<file path="src/rtl/fetch_pkg.sv">
`default_nettype none
// ============================================================================
// Module : fetch_pkg
// Brief  : Shared sizing constants and FSM state type for the fetch controller.
// Rev    : 1.0
// ============================================================================
package fetch_pkg;

  localparam int BUF_BYTES = 16;
  localparam int WIN_BYTES = 8;

  typedef enum logic [1:0] {
    IDLE  = 2'd0,
    FETCH = 2'd1,
    FLUSH = 2'd2
  } state_t;

endpackage
`default_nettype wire

</file>
<file path="src/rtl/byte_queue.sv">
`default_nettype none
// ============================================================================
// Module : byte_queue
// Brief  : Byte FIFO with multi-byte pop and word append; oldest byte at [7:0].
// Rev    : 1.0
// ============================================================================
module byte_queue #(
  parameter int BUF_BYTES = fetch_pkg::BUF_BYTES,
  parameter int WIN_BYTES = fetch_pkg::WIN_BYTES
) (
  input  logic                          clk,
  input  logic                          rst,
  input  logic                          clear,
  input  logic                          push,
  input  logic [31:0]                   push_data,
  input  logic [2:0]                    push_len,
  input  logic [3:0]                    pop_len,
  output logic [$clog2(BUF_BYTES+1)-1:0] count,
  output logic [3:0]                    win_count,
  output logic [8*WIN_BYTES-1:0]        win_data
);
  import fetch_pkg::*;

  localparam int CW = $clog2(BUF_BYTES + 1);

  logic [8*BUF_BYTES-1:0] mem, mem_nxt, shifted, pushed;
  logic [CW-1:0]          count_nxt, base;

  // Unused storage is kept zero, so a plain right shift both retires bytes and
  // leaves the window zero-filled; new bytes land just above the survivors.
  always_comb begin
    shifted   = mem >> {pop_len, 3'b000};
    base      = count - CW'(pop_len);
    pushed    = '0;
    count_nxt = base;
    if (push) begin
      pushed    = (8*BUF_BYTES)'(push_data) << {base, 3'b000};
      count_nxt = base + CW'(push_len);
    end
    mem_nxt = shifted | pushed;
    if (clear) begin
      mem_nxt   = '0;
      count_nxt = '0;
    end
  end

  always_ff @(posedge clk or posedge rst) begin
    if (rst) begin
      mem   <= '0;
      count <= '0;
    end else begin
      mem   <= mem_nxt;
      count <= count_nxt;
    end
  end

  assign win_data  = mem[8*WIN_BYTES-1:0];
  assign win_count = (count > CW'(WIN_BYTES)) ? 4'(WIN_BYTES) : 4'(count);

endmodule
`default_nettype wire

</file>
<file path="src/rtl/instr_fetch_ctrl.sv">
`default_nettype none
// ============================================================================
// Module : instr_fetch_ctrl
// Brief  : Word fetcher feeding a byte window to an instruction decoder.
// Rev    : 1.0
// ============================================================================
module instr_fetch_ctrl #(
  parameter int BUF_BYTES = fetch_pkg::BUF_BYTES,
  parameter int WIN_BYTES = fetch_pkg::WIN_BYTES
) (
  input  logic                   i_clk,
  input  logic                   i_reset,
  input  logic                   i_start,
  input  logic [31:0]            i_start_addr,
  output logic                   o_mem_req,
  output logic [31:0]            o_mem_addr,
  input  logic                   i_mem_ack,
  input  logic [31:0]            i_mem_data,
  output logic                   o_win_valid,
  output logic [8*WIN_BYTES-1:0] o_win_data,
  output logic [3:0]             o_win_count,
  output logic [31:0]            o_win_addr,
  input  logic                   i_consume,
  input  logic [3:0]             i_consume_len,
  input  logic                   i_redirect,
  input  logic [31:0]            i_redirect_addr,
  output logic                   o_busy,
  output logic                   o_err
);
  import fetch_pkg::*;

  localparam int CW = $clog2(BUF_BYTES + 1);

  state_t        state, state_nxt;
  logic          pend, gap, err;
  logic [31:0]   fetch_ptr, req_addr, win_addr;
  logic [1:0]    skip;
  logic [CW-1:0] q_count;
  logic [3:0]    q_win_count;
  logic          ack_ok, issue, space_ok, consume_ok, consume_bad, clear, push;
  logic [3:0]    pop_len;
  logic [31:0]   push_data;
  logic [2:0]    push_len;

  assign ack_ok   = i_mem_ack && pend;
  assign space_ok = (q_count <= CW'(BUF_BYTES - 4));
  assign issue    = o_mem_req && !pend;

  always_ff @(posedge i_clk or posedge i_reset) begin
    if (i_reset) state <= IDLE;
    else         state <= state_nxt;
  end

  always_comb begin
    state_nxt = state;
    case (state)
      IDLE:    if (i_start) state_nxt = FETCH;
      FETCH:   if (i_redirect && pend && !i_mem_ack) state_nxt = FLUSH;
      FLUSH:   if (ack_ok) state_nxt = FETCH;
      default: state_nxt = IDLE;
    endcase
  end

  // The gap cycle after each ack keeps o_mem_req low for one cycle.
  always_comb begin
    o_busy    = (state != IDLE);
    o_mem_req = pend || (state == FETCH && !gap && !i_redirect && space_ok);
  end

  always_comb begin
    consume_ok  = i_consume && (q_count != '0) && (state == FETCH) && !i_redirect;
    consume_bad = consume_ok && ((i_consume_len == 4'd0) || (i_consume_len > q_win_count));
    pop_len     = 4'd0;
    if (consume_ok) pop_len = consume_bad ? ((i_consume_len == 4'd0) ? 4'd0 : q_win_count)
                                          : i_consume_len;
    push      = (state == FETCH) && ack_ok && !i_redirect;
    push_data = i_mem_data >> {skip, 3'b000};
    push_len  = 3'd4 - 3'(skip);
    clear     = ((state == IDLE) && i_start) || ((state != IDLE) && i_redirect);
  end

  always_ff @(posedge i_clk or posedge i_reset) begin
    if (i_reset) begin
      pend      <= 1'b0;
      gap       <= 1'b0;
      err       <= 1'b0;
      fetch_ptr <= '0;
      req_addr  <= '0;
      win_addr  <= '0;
      skip      <= '0;
    end else begin
      if (ack_ok)     pend <= 1'b0;
      else if (issue) pend <= 1'b1;
      gap <= ack_ok;
      if (issue) req_addr <= fetch_ptr;
      if (consume_bad) err <= 1'b1;
      if (state == IDLE) begin
        if (i_start) begin
          win_addr  <= i_start_addr;
          fetch_ptr <= {i_start_addr[31:2], 2'b00};
          skip      <= i_start_addr[1:0];
        end
      end else if (i_redirect) begin
        win_addr  <= i_redirect_addr;
        fetch_ptr <= {i_redirect_addr[31:2], 2'b00};
        skip      <= i_redirect_addr[1:0];
      end else begin
        win_addr <= win_addr + 32'(pop_len);
        if (push) begin
          fetch_ptr <= fetch_ptr + 32'd4;
          skip      <= 2'd0;
        end
      end
    end
  end

  byte_queue #(
    .BUF_BYTES (BUF_BYTES),
    .WIN_BYTES (WIN_BYTES)
  ) u_queue (
    .clk       (i_clk),
    .rst       (i_reset),
    .clear     (clear),
    .push      (push),
    .push_data (push_data),
    .push_len  (push_len),
    .pop_len   (pop_len),
    .count     (q_count),
    .win_count (q_win_count),
    .win_data  (o_win_data)
  );

  assign o_mem_addr  = pend ? req_addr : fetch_ptr;
  assign o_win_valid = (q_count != '0);
  assign o_win_count = q_win_count;
  assign o_win_addr  = win_addr;
  assign o_err       = err;

endmodule
`default_nettype wire

</file>
<file path="config.mk">
export PLATFORM = ihp-sg13g2
export DESIGN_NAME = instr_fetch_ctrl
export DESIGN_NICKNAME = d
export VERILOG_FILES = /design/src/rtl/fetch_pkg.sv /design/src/rtl/byte_queue.sv /design/src/rtl/instr_fetch_ctrl.sv
export SDC_FILE = /design/constraint.sdc
export NUM_CORES = 1
export LEC_CHECK = 0
export CORE_MARGIN = 30
export CORE_UTILIZATION = 30
export CTS_CLUSTER_SIZE = 7
export DETAILED_ROUTE_END_ITERATION = 8
export DONT_BUFFER_PORTS = 1
export GPL_TIMING_DRIVEN = 1
export PLACE_DENSITY = 0.41
export SLEW_MARGIN = 10
export SYNTH_ARGS = -nofsm -noshare
export SYNTH_HDL_FRONTEND = slang
export SYNTH_SLANG_ARGS = --single-unit
</file>
<file path="constraint.sdc">
create_clock -name i_clk -period 4.7 [get_ports i_clk]
set_clock_uncertainty 0.1 [all_clocks]
set_input_delay 0.705 -clock i_clk [delete_from_list [all_inputs] [get_ports i_clk]]
set_output_delay 0.705 -clock i_clk [all_outputs]
set_load 0.02 [all_outputs]
</file>
<file path="ihp-sg13g2_excerpts/config.mk">
# From ihp-sg13g2/config.mk (excerpt)
# A value set with ?= is a default, which the design's own settings replace.
export DONT_USE_CELLS += \
sg13g2_lgcp_1 \
sg13g2_sighold \
sg13g2_slgcp_1 \
sg13g2_dfrbp_2
export MIN_ROUTING_LAYER    ?= Metal2
export MAX_ROUTING_LAYER    ?= Metal5
</file>
<file path="ihp-sg13g2_excerpts/tech.lef">
# From ihp-sg13g2/lef/sg13g2_tech.lef (excerpt)
LAYER Metal2
  TYPE ROUTING ;
  DIRECTION VERTICAL ;
  PITCH 0.48 ;
  WIDTH 0.20 ;
END Metal2
LAYER Metal3
  TYPE ROUTING ;
  DIRECTION HORIZONTAL ;
  PITCH 0.42 ;
  WIDTH 0.20 ;
END Metal3
LAYER Metal4
  TYPE ROUTING ;
  DIRECTION VERTICAL ;
  PITCH 0.48 ;
  WIDTH 0.20 ;
END Metal4
LAYER Metal5
  TYPE ROUTING ;
  DIRECTION HORIZONTAL ;
  PITCH 0.42 ;
  WIDTH 0.20 ;
END Metal5
# From ihp-sg13g2/lef/sg13g2_stdcell.lef (excerpt)
SITE CoreSite
  CLASS CORE ;
  SIZE 0.48 BY 3.78 ;
END CoreSite
</file>
<file path="ihp-sg13g2_excerpts/setRC.tcl">
# From ihp-sg13g2/setRC.tcl (excerpt)
# kohm/um and pF/um, for estimates until the routed wires are extracted.
set_layer_rc -layer Metal2 -resistance 2.53519E-03 -capacitance 1.69121E-04
set_layer_rc -layer Metal3 -resistance 1.54329E-03 -capacitance 1.82832E-04
set_layer_rc -layer Metal4 -resistance 6.31424E-04 -capacitance 1.66454E-04
set_layer_rc -layer Metal5 -resistance 6.84051E-04 -capacitance 8.57431E-05
set_wire_rc -signal -resistance 2.07259E-03 -capacitance 1.73072E-04
set_wire_rc -clock -resistance 2.48603E-03 -capacitance 1.44812E-04
</file>
<file path="ihp-sg13g2_excerpts/cells.lib">
/* An excerpt, not the whole library; the values are those that the flow read. Cells: for some kinds
   of gate, the type with the most total area after synthesis of run 1. It also covers part of the
   worst setup path after synthesis of run 1. Delay tables are given for some arcs of that path, cut
   to the rows and columns near its slews and loads. Of an arc's conditions, only those that set its
   delay on the path are kept. Other cells, attributes and tables are omitted. */
/* ihp-sg13g2/lib/sg13g2_stdcell_typ_1p20V_25C.lib */
library (sg13g2_stdcell_typ_1p20V_25C) {
  delay_model : table_lookup;
  capacitive_load_unit (1,pf);
  leakage_power_unit : "1pW";
  time_unit : "1ns";
  voltage_unit : "1V";
  nom_temperature : 25;
  nom_voltage : 1.2;
  operating_conditions (sg13g2_stdcell_typ_1p20V_25C) {
    process : 1;
    temperature : 25;
    voltage : 1.2;
  }
  lu_table_template (TIMING_DELAY_7x7ds1) {
    variable_1 : input_net_transition;
    variable_2 : total_output_net_capacitance;
  }
  cell (sg13g2_a21o_1) {
    area : 12.7008;
    pin (X) {
      direction : "output";
      function : "((A1*A2)+B1)";
      timing () {
        related_pin : "A2";
        timing_sense : positive_unate;
        timing_type : combinational;
        when : "!B1";
        cell_fall (TIMING_DELAY_7x7ds1) {
          index_1 ("0.0186, 0.0966");
          index_2 ("0.001, 0.0234");
          values ( \
            "0.100553, 0.165033", \
            "0.131804, 0.196942" \
          );
        }
      }
    }
    pin (A1) {
      direction : "input";
      capacitance : 0.00271758;
    }
    pin (A2) {
      direction : "input";
      capacitance : 0.00280734;
    }
    pin (B1) {
      direction : "input";
      capacitance : 0.00263163;
    }
  }
  cell (sg13g2_buf_1) {
    area : 7.2576;
    cell_leakage_power : 110.317;
    pin (X) {
      direction : "output";
      function : "A";
    }
    pin (A) {
      direction : "input";
      capacitance : 0.00226339;
    }
  }
  cell (sg13g2_dfrbpq_1) {
    area : 48.9888;
    cell_leakage_power : 510.516;
    pin (Q) {
      direction : "output";
      function : "IQ";
    }
    pin (CLK) {
      direction : "input";
      capacitance : 0.00276968;
    }
    pin (D) {
      direction : "input";
      capacitance : 0.00141962;
    }
    pin (RESET_B) {
      direction : "input";
      capacitance : 0.00508666;
    }
    ff (IQ,IQN) {
      clear : "RESET_B'";
      clocked_on : "CLK";
      next_state : "D";
    }
  }
  cell (sg13g2_mux2_1) {
    area : 18.144;
    cell_leakage_power : 246.339;
    pin (X) {
      direction : "output";
      function : "(!S*A0)+(S*A1)";
      timing () {
        related_pin : "S";
        timing_sense : negative_unate;
        timing_type : combinational;
        when : "(A0 * !A1)";
        cell_fall (TIMING_DELAY_7x7ds1) {
          index_1 ("0.0186, 0.0966, 0.174");
          index_2 ("0.001, 0.0234, 0.039");
          values ( \
            "0.138607, 0.204684, 0.240811", \
            "0.171992, 0.237997, 0.274246", \
            "0.193266, 0.259153, 0.295551" \
          );
        }
      }
    }
    pin (A0) {
      direction : "input";
      capacitance : 0.00278055;
    }
    pin (A1) {
      direction : "input";
      capacitance : 0.00288461;
    }
    pin (S) {
      direction : "input";
      capacitance : 0.00505031;
    }
  }
  cell (sg13g2_o21ai_1) {
    area : 9.072;
    cell_leakage_power : 126.64;
    pin (Y) {
      direction : "output";
      function : "!((A1+A2)*B1)";
      timing () {
        related_pin : "A1";
        timing_sense : negative_unate;
        timing_type : combinational;
        cell_rise (TIMING_DELAY_7x7ds1) {
          index_1 ("0.0186, 0.0966");
          index_2 ("0.001, 0.0234, 0.039");
          values ( \
            "0.0668415, 0.223627, 0.330984", \
            "0.0953483, 0.256032, 0.363672" \
          );
        }
      }
    }
    pin (A1) {
      direction : "input";
      capacitance : 0.00337155;
    }
    pin (A2) {
      direction : "input";
      capacitance : 0.0033406;
    }
    pin (B1) {
      direction : "input";
      capacitance : 0.00320963;
    }
  }
  cell (sg13g2_xnor2_1) {
    area : 14.5152;
    pin (Y) {
      direction : "output";
      function : "!(A^B)";
      timing () {
        related_pin : "B";
        timing_sense : positive_unate;
        timing_type : combinational;
        when : "A";
        cell_rise (TIMING_DELAY_7x7ds1) {
          index_1 ("0.0186, 0.0966, 0.174");
          index_2 ("0.001, 0.0234");
          values ( \
            "0.0680719, 0.134896", \
            "0.100331, 0.168662", \
            "0.121679, 0.190904" \
          );
        }
      }
      timing () {
        related_pin : "B";
        timing_sense : non_unate;
        timing_type : combinational;
        cell_rise (TIMING_DELAY_7x7ds1) {
          index_1 ("0.0186, 0.0966, 0.174, 0.3294");
          index_2 ("0.001, 0.0234");
          values ( \
            "0.04714, 0.18021", \
            "0.0754391, 0.216223", \
            "0.0931871, 0.250497", \
            "0.117208, 0.310498" \
          );
        }
      }
    }
    pin (A) {
      direction : "input";
      capacitance : 0.00562179;
    }
    pin (B) {
      direction : "input";
      capacitance : 0.00508831;
    }
  }
}
</file>
# Use of the excerpt's cells after synthesis of run 1

Instances and area:

| cell             | number | area (um^2) |
|---|---|---|
| dfrbpq_1         | 232    | 11365.4 |
| mux2_1           | 293    | 5316.2 |
| o21ai_1          | 238    | 2159.1 |
| buf_1            | 228    | 1654.7 |
| a21o_1           | 31     | 393.7 |
| xnor2_1          | 7      | 101.6 |
| other types (34) | 1304   | 13691.6 |
| total            | 2333   | 34682.4 |

# Slew, load and delay along the worst setup path after synthesis of run 1

OpenSTA, ideal clock, no wires.

Path kind: input port to flip-flop
Arrival at the input port: 0.7050 ns

Arcs:

| cell    | pins  | edges      | input transition (ns) | fanout | load (pF) | arc delay (ns) | output arrival (ns) |
|---|---|---|---|---|---|---|---|
| buf_4   | A->X  | rise->rise | 0.0000                | 7      | 0.0247    | 0.0802         | 0.7852 |
| or3_1   | A->X  | rise->rise | 0.0410                | 1      | 0.0027    | 0.0813         | 0.8665 |
| buf_2   | A->X  | rise->rise | 0.0242                | 4      | 0.0128    | 0.0769         | 0.9434 |
| o21ai_1 | B1->Y | rise->fall | 0.0381                | 1      | 0.0033    | 0.0458         | 0.9892 |
| o21ai_1 | A1->Y | fall->rise | 0.0426                | 1      | 0.0027    | 0.0873         | 1.0766 |
| buf_2   | A->X  | rise->rise | 0.0669                | 8      | 0.0234    | 0.1139         | 1.1904 |
| nand4_1 | B->Y  | rise->fall | 0.0598                | 1      | 0.0026    | 0.0976         | 1.2881 |
| buf_2   | A->X  | fall->fall | 0.0747                | 4      | 0.0133    | 0.1039         | 1.3920 |
| xnor2_1 | B->Y  | fall->rise | 0.0351                | 2      | 0.0102    | 0.1086         | 1.5005 |
| xnor2_1 | B->Y  | rise->rise | 0.1170                | 1      | 0.0039    | 0.1147         | 1.6152 |
| buf_4   | A->X  | rise->rise | 0.0777                | 3      | 0.0183    | 0.1167         | 1.7320 |
| buf_8   | A->X  | rise->rise | 0.0378                | 10     | 0.0546    | 0.0862         | 1.8182 |
| mux2_1  | S->X  | rise->fall | 0.0410                | 1      | 0.0028    | 0.1534         | 1.9716 |
| a21o_1  | A2->X | fall->fall | 0.0358                | 1      | 0.0026    | 0.1120         | 2.0836 |
| buf_2   | A->X  | fall->fall | 0.0266                | 4      | 0.0114    | 0.0788         | 2.1624 |
| a21o_1  | A2->X | fall->fall | 0.0311                | 1      | 0.0027    | 0.1105         | 2.2729 |
| a21o_1  | A1->X | fall->fall | 0.0268                | 1      | 0.0014    | 0.0964         | 2.3693 |

Arrival: 2.3693 ns
Required time: 4.4811 ns
Setup slack: 2.1117 ns

==> results of run 1 <==
## report_power, final
part / switching [mW] / internal [mW]
Clock: 0.745 / 1.55
Combinational: 1.49 / 0.887
Sequential: 0.505 / 3.30
Total: 2.74 / 5.74
## worst paths after layout
| kind | startpoint | endpoint | slack, ns | depth (start not counted) |
|---|---|---|---|---|
| max | u_queue.count[2]$_DFF_PP0_ | u_queue.mem[49]$_DFF_PP0_ | 1.25 | 13 |
| min | req_addr[17]$_DFFE_PP0P_ | req_addr[17]$_DFFE_PP0P_ | 0.21 | 1 |
| max reg2reg | u_queue.count[2]$_DFF_PP0_ | u_queue.mem[49]$_DFF_PP0_ | 1.25 | 13 |
| min reg2reg | req_addr[17]$_DFFE_PP0P_ | req_addr[17]$_DFFE_PP0P_ | 0.21 | 1 |
| max in group asynchronous | i_reset | u_queue.mem[54]$_DFF_PP0_ | 2.57 | 5 |
| min in group asynchronous | i_reset | u_queue.mem[75]$_DFF_PP0_ | 0.59 | 1 |
## critical path, cell delays in order (launching register included)
cell,delay [ns]
dfrbpq_1,0.25
buf_1,0.22
nor2_1,0.10
a221oi_1,0.43
nand4_1,0.33
xnor2_1,0.21
xnor2_1,0.34
buf_1,0.26
buf_1,0.23
buf_1,0.23
mux2_1,0.21
a22oi_1,0.16
mux2_1,0.17
o21ai_1,0.08
## layout make-up
class	instances	area, um^2	share of cell area, %
multi-input cells	1636	19200	54.5
flip-flops and latches	232	11400	32.3
clock inverters	1	5.44	0.0155
inverters	90	497	1.41
tie cells	2	14.5	0.0413
clock buffers	50	2270	6.45
repair buffers	248	1830	5.22
## flip-flops by register name, indices dropped and copies added (netlist names), 2 cells and up
signal,count
req_addr,30
state,2
u_queue.mem,128
skip,2
o_win_addr,32
fetch_ptr,30
u_queue.count,5
## logic make-up (layout without fill, tap and decap cells)
group	after synthesis	count (layout)
XOR/XNOR	7	7
flip-flops	232	232
buffers and inverters	464	389
other	1	2
AND/OR/NAND/NOR	740	740
AO/OA/AOI/OAI	560	560
multiplexers	329	329
## metrics by stage
stage               instance area [um^2]  power, mW  util (%)  setup WS (ns)
finish                             35100       8.48      30.8           1.25
detailed placement                 32900       6.24      28.8           1.04
CTS                                35100       8.54      30.8           1.30
global placement                   32900       6.23      28.8           1.18
floorplan                          34700       5.58         -           1.70
global route                       35100       8.89      30.8          0.967
## placed cells by master, fill, tap and decap left out, drive strengths merged
cell type  synthesis  routed
a22oi             92      92
a21o              31      31
or3                8       8
a221oi            54      54
nor4               8       8
dfrbpq           232     232
buf              374     298
nor2              98      98
or2               10      10
mux2             293     293
nor2b             17      17
tielo              1       2
and3              48      48
and2              60      60
inv               90      91
nand2            225     225
mux4              36      36
nand3b            24      24
a21oi            145     145
xnor2              7       7
nand4             21      21
o21ai            238     238
nand3             98      98
nand2b            70      70
or4                6       6
nor3              34      34
and4              13      13
## layer usage
| metal | global-route usage, % | share of wire [%] | routed length (um) | vias up |
|---|---|---|---|---|
| Metal5 | 0.130 | 0.60 | 669 | - |
| Metal3 | 16.7 | 52 | 58000 | 536 |
| Metal2 | 18.8 | 45 | 50000 | 8606 |
| Metal4 | 0.157 | 3.2 | 3630 | 37 |
| Metal1 | - | - | - | 8178 |
==> results.md, run 1 <==
* Hold Crit Class: reg2reg
* WHS at 0.215 ns
* Vias in the first global route at 17,900
* CTS tree: done
* Worst-Margin Slew at 0.915 ns
* GRT Overall Usage at 8.94%
* Vias per std cell at 7.68
* Max-fanout violation count at 0
* RSZ-0062 raised after global routing: no
* Final setup violating endpoints at 0
* Ratio of cells with drive above 1 in the final layout at 4.07%
* Post-synth top cells: 293 x mux2_1, 238 x o21ai_1, 232 x dfrbpq_1, 228 x buf_1, 220 x nand2_1
* Rel. slew slack at 63.5%
* Gpl congestion at 0.527
* Data arrival time of the critical path at 3.50 ns
* Clk sinks at 232
* CP required at 4.75 ns
* Number of max-cap violations at 0
* Yosys warning count at 1
* Maximum clock path buffer count at 3
* Hold Violations, Final at 0
* #FFs+latches synth at 232
* Number of buffers created by CTS at 43
* Area contributors post-synth: dfrbpq_1 33%, mux2_1 15%, o21ai_1 6.2%
* Non-filler instance count after layout at 2,259
* Core box area at 0.114 mm^2
* Min Clock Period, post-route at 3.45 ns
* Die X at 400 um
* Initial Util at 30.4%
* Reg clk slew, reported paths at 0.02 ns
* Compound-gate portion of the synthesized area at 16.5%
* Status: completed
* Period utilisation layout at 73.5%
* Crit path kind: reg2reg
* H-tree levels at 3
* Routed Antenna Nets at 0
* Die Area at 0.160 mm^2
* Grt total ovfl at 0
* Ant diodes at 0
* Final nets at 2,359
* Simple-Gate Fraction of Synth Area at 19.2%
* Post-DP HPWL at 90,300 um
* Final setup TNS at 0 ns
* Slew Viols, Final at 0
* Startpoint Class: register
* Crit. End Element: register
* Die Ht at 400 um
* Mux share of post-synthesis cell area at 19.3%
* Post-Synthesis Cells at 2,333
* Num ports at 242
* F_max at 0.290 GHz
* Num rows at 89
* Post-Syn Area at 0.0347 mm^2
* Buffers added on ports at 0
* Post-CTS Setup Inserts at 0
* # hold bufs at CTS at 0
* Post-synth top area cell: dfrbpq_1
* Cts repair resizes at 0
* Drt pass-1 iters at 5
* Largest net degree at the start of global routing at 40
* Pwr Density at 241 mW/mm^2
* First-pass GRT wire length at 158,000 um
* Most frequent cell after synthesis: mux2_1
* Layout overhead on the synthesized area at 1.33%
* Initial antenna violation count at 0
* Residual DRC at 0
* Fillers at 7,630
* WL per Instance at 49.7 um
* Netlist cell types at 40
* Prevailing post-synth register cell: dfrbpq_1
* Clk Latency, worst-skew pair at 0.28 ns
* CTS Root Cell: buf_16
* Max VDD drop at 0.00272 V
* Routed wire length at 112,000 um
* XOR/XNOR Fraction of Synth Area at 0.293%
* Register area share after synthesis at 32.8%
* Pleak at 5100 nW
* Largest family of logic cells by synthesized area: multiplexers
* Dpl cells at 2,208
* Iter 0 DRT Violations at 1,023
* DR vias at 17,400
* Well-tap cell count at 0
* Syn_area_per_cell at 14.9 um^2
* Synth top area share at 32.8%
* Worst Path Max Fanout at 8
No activity file was read; power rests on OpenSTA's default activity.
==> run 2, diff against run 1 <==
- PLACE_DENSITY: 0.41 -> 0.4
- clock period: 4.7 -> 3.5 ns (I/O delays scaled with it)
==> run 2 against run 1 <==
Net effect: core utilization up 0.38 points; maximum frequency up 16%; count of clock-buffer cells in the layout unchanged; highest routed layer unchanged; sequential power up 34%; power up 35%.
==> results.md, run 2 (same netlist as run 1, synthesis figures left out) <==
* Final Instance Area at 0.0356 mm^2 (+1.2%)
* Flip-flop and latch area at 0.0114 mm^2 (unchanged)
* Hold Crit Class: reg2reg
* Fillers at 7,631 (+0.013%)
* Vias in the first global route at 17,800 (-0.30%)
* WL per Instance at 48.9 um (-1.7%)
* Maximum clock path buffer count at 3 (unchanged)
* Well-tap cell count at 0 (unchanged)
* GRT Overall Usage at 8.92% (-0.011 points)
* Max-fanout violation count at 0 (unchanged)
* Worst Path Max Fanout at 8 (unchanged)
* Clk sinks at 232 (unchanged)
* Area of the multi-input gates at 0.0192 mm^2 (unchanged)
* CTS tree: done
* H-tree levels at 3 (unchanged)
* Initial antenna violation count at 0 (unchanged)
* Commonest cells after routing, fill and taps aside: 293 x mux2_1, 251 x buf_1, 238 x o21ai_1
* Num ports at 242 (unchanged)
* Cts repair resizes at 0 (unchanged)
* Period utilisation layout at 84.8% (+11 points)
* CP required at 3.55 ns (-1.20 ns)
* Die Area at 0.160 mm^2 (unchanged)
* Drt pass-1 iters at 4 (-1)
* First-pass GRT wire length at 157,000 um (-0.36%)
* RSZ-0062 raised after global routing: no
* Largest net degree at the start of global routing at 40 (unchanged)
* Initial Util at 30.4% (unchanged)
* Min Clock Period, post-route at 2.97 ns (-0.486 ns)
* Max VDD drop at 0.00517 V (+90%)
* # hold bufs at CTS at 0 (unchanged)
* Status: completed
* Number of buffers created by CTS at 43 (unchanged)
* Pleak at 5080 nW (-0.57%)
* Vias per std cell at 7.47 (-2.7%)
* Post-CTS Setup Inserts at 0 (unchanged)
* Crit. End Element: register
* Ratio of cells with drive above 1 in the final layout at 5.34% (+1.3 points)
* Routed length on Metal3 at 57,800 um (-0.25%)
* Die Ht at 400 um (unchanged)
* Hold Violations, Final at 0 (unchanged)
* Reg clk slew, reported paths at 0.02 ns (about the same)
* Die X at 400 um (unchanged)
* Rel. slew slack at 68.9% (+5.4 points)
* Ant diodes at 0 (unchanged)
* Layout overhead on the synthesized area at 2.59%
* Final setup violating endpoints at 0 (unchanged)
* Post-DP HPWL at 91,500 um (+1.3%)
* Data arrival time of the critical path at 3.01 ns (-0.49 ns)
* Number of max-cap violations at 0 (unchanged)
* Worst-Margin Slew at 0.781 ns (-0.134 ns)
* Gpl congestion at 0.533 (+1.1%)
* Iter 0 DRT Violations at 972 (-5.0%)
* Slew Viols, Final at 0 (unchanged)
* Metal4 WL post-DR at 2550 um (-30%)
* Top reg by flops: u_queue.mem
* Num rows at 89 (unchanged)
* Grt total ovfl at 0 (unchanged)
* Startpoint Class: register
* Pwr Density at 322 mW/mm^2 (+33%)
* Routed wire length at 113,000 um (+0.25%)
* DR vias at 17,200 (-0.79%)
* F_max at 0.337 GHz (+16%)
* Core box area at 0.114 mm^2 (unchanged)
* Crit path kind: reg2reg
* Routed Antenna Nets at 0 (unchanged)
* Residual DRC at 0 (unchanged)
* Final setup TNS at 0 ns (unchanged)
* Most common cell after layout, fill and taps aside: mux2_1
* CTS Root Cell: buf_16
* Overall power at 11.5 mW (+35%)
* Placement Cell Area at 0.0333 mm^2 (+1.3%)
* Final nets at 2,404 (+1.9%)
* Max reg flops at 128 (unchanged)
* Clk Latency, worst-skew pair at 0.28 ns (about the same)
* Buffers added on ports at 0 (unchanged)
* Wl on Metal2 at 52,100 um (+4.0%)
==> run 2: cell types whose count changed in the layout (fill, tap and decap cells not counted), sizes merged <==
| cell | previous run | this run |
|---|---|---|
| buf | 298 | 343 |
==> run 2: layout make-up <==
| cell class | count | area share, % |
|---|---|---|
| clock inverter | 1 | 0.0153 |
| clock buffer | 50 | 6.37 |
| timing repair buffer | 293 | 6.38 |
| inverter | 90 | 1.40 |
| tie | 2 | 0.0408 |
| multi-input combinational | 1636 | 53.9 |
| sequential | 232 | 31.9 |
==> run 2: layer usage <==
| metal | vias up | track usage [%] | part of all wire (%) |
|---|---|---|---|
| Metal1 | 8289 | - | - |
| Metal2 | 8516 | 19.3 | 46 |
| Metal3 | 398 | 16.5 | 51 |
| Metal4 | 17 | 0.0733 | 2.3 |
| Metal5 | - | 0 | 0.14 |
==> run 2: metrics by stage <==
step	hold WS [ns]	std cells	setup WS (ns)	util, %
finish	0.214	2304	0.533	31.2
detailed placement	0.211	2253	0.425	29.2
global placement	0.209	2253	0.426	29.2
global route	0.221	2304	0.361	31.2
CTS	0.217	2304	0.590	31.2
floorplan	0.183	2334	0.679	-
==> run 2: worst paths after layout <==
check                                           start                         end  slack, ns  depth (start not counted)
max                        u_queue.count[4]$_DFF_PP0_   u_queue.mem[20]$_DFF_PP0_       0.53                         14
min                          req_addr[26]$_DFFE_PP0P_    req_addr[26]$_DFFE_PP0P_       0.21                          1
max reg2reg                u_queue.count[4]$_DFF_PP0_   u_queue.mem[20]$_DFF_PP0_       0.53                         14
min reg2reg                  req_addr[26]$_DFFE_PP0P_    req_addr[26]$_DFFE_PP0P_       0.21                          1
max in group asynchronous                     i_reset  u_queue.count[3]$_DFF_PP0_       1.89                          5
min in group asynchronous                     i_reset   fetch_ptr[28]$_DFFE_PP0P_       0.35                          1
==> run 2: report_power, final <==
| group | switching, mW | internal (mW) |
|---|---|---|
| clock | 1.01 | 2.08 |
| sequential | 0.678 | 4.44 |
| combinational | 2.02 | 1.22 |
| total | 3.71 | 7.73 |
==> run 2: critical path: stages, from the launching register on <==
cell      delay, ns
dfrbpq_1       0.27
nor2_2         0.16
inv_4          0.06
buf_1          0.24
nor4_1         0.12
a21oi_1        0.14
and2_1         0.24
buf_1          0.28
buf_1          0.19
buf_1          0.23
buf_1          0.28
mux2_1         0.22
mux2_1         0.12
a22oi_1        0.11
o21ai_1        0.08
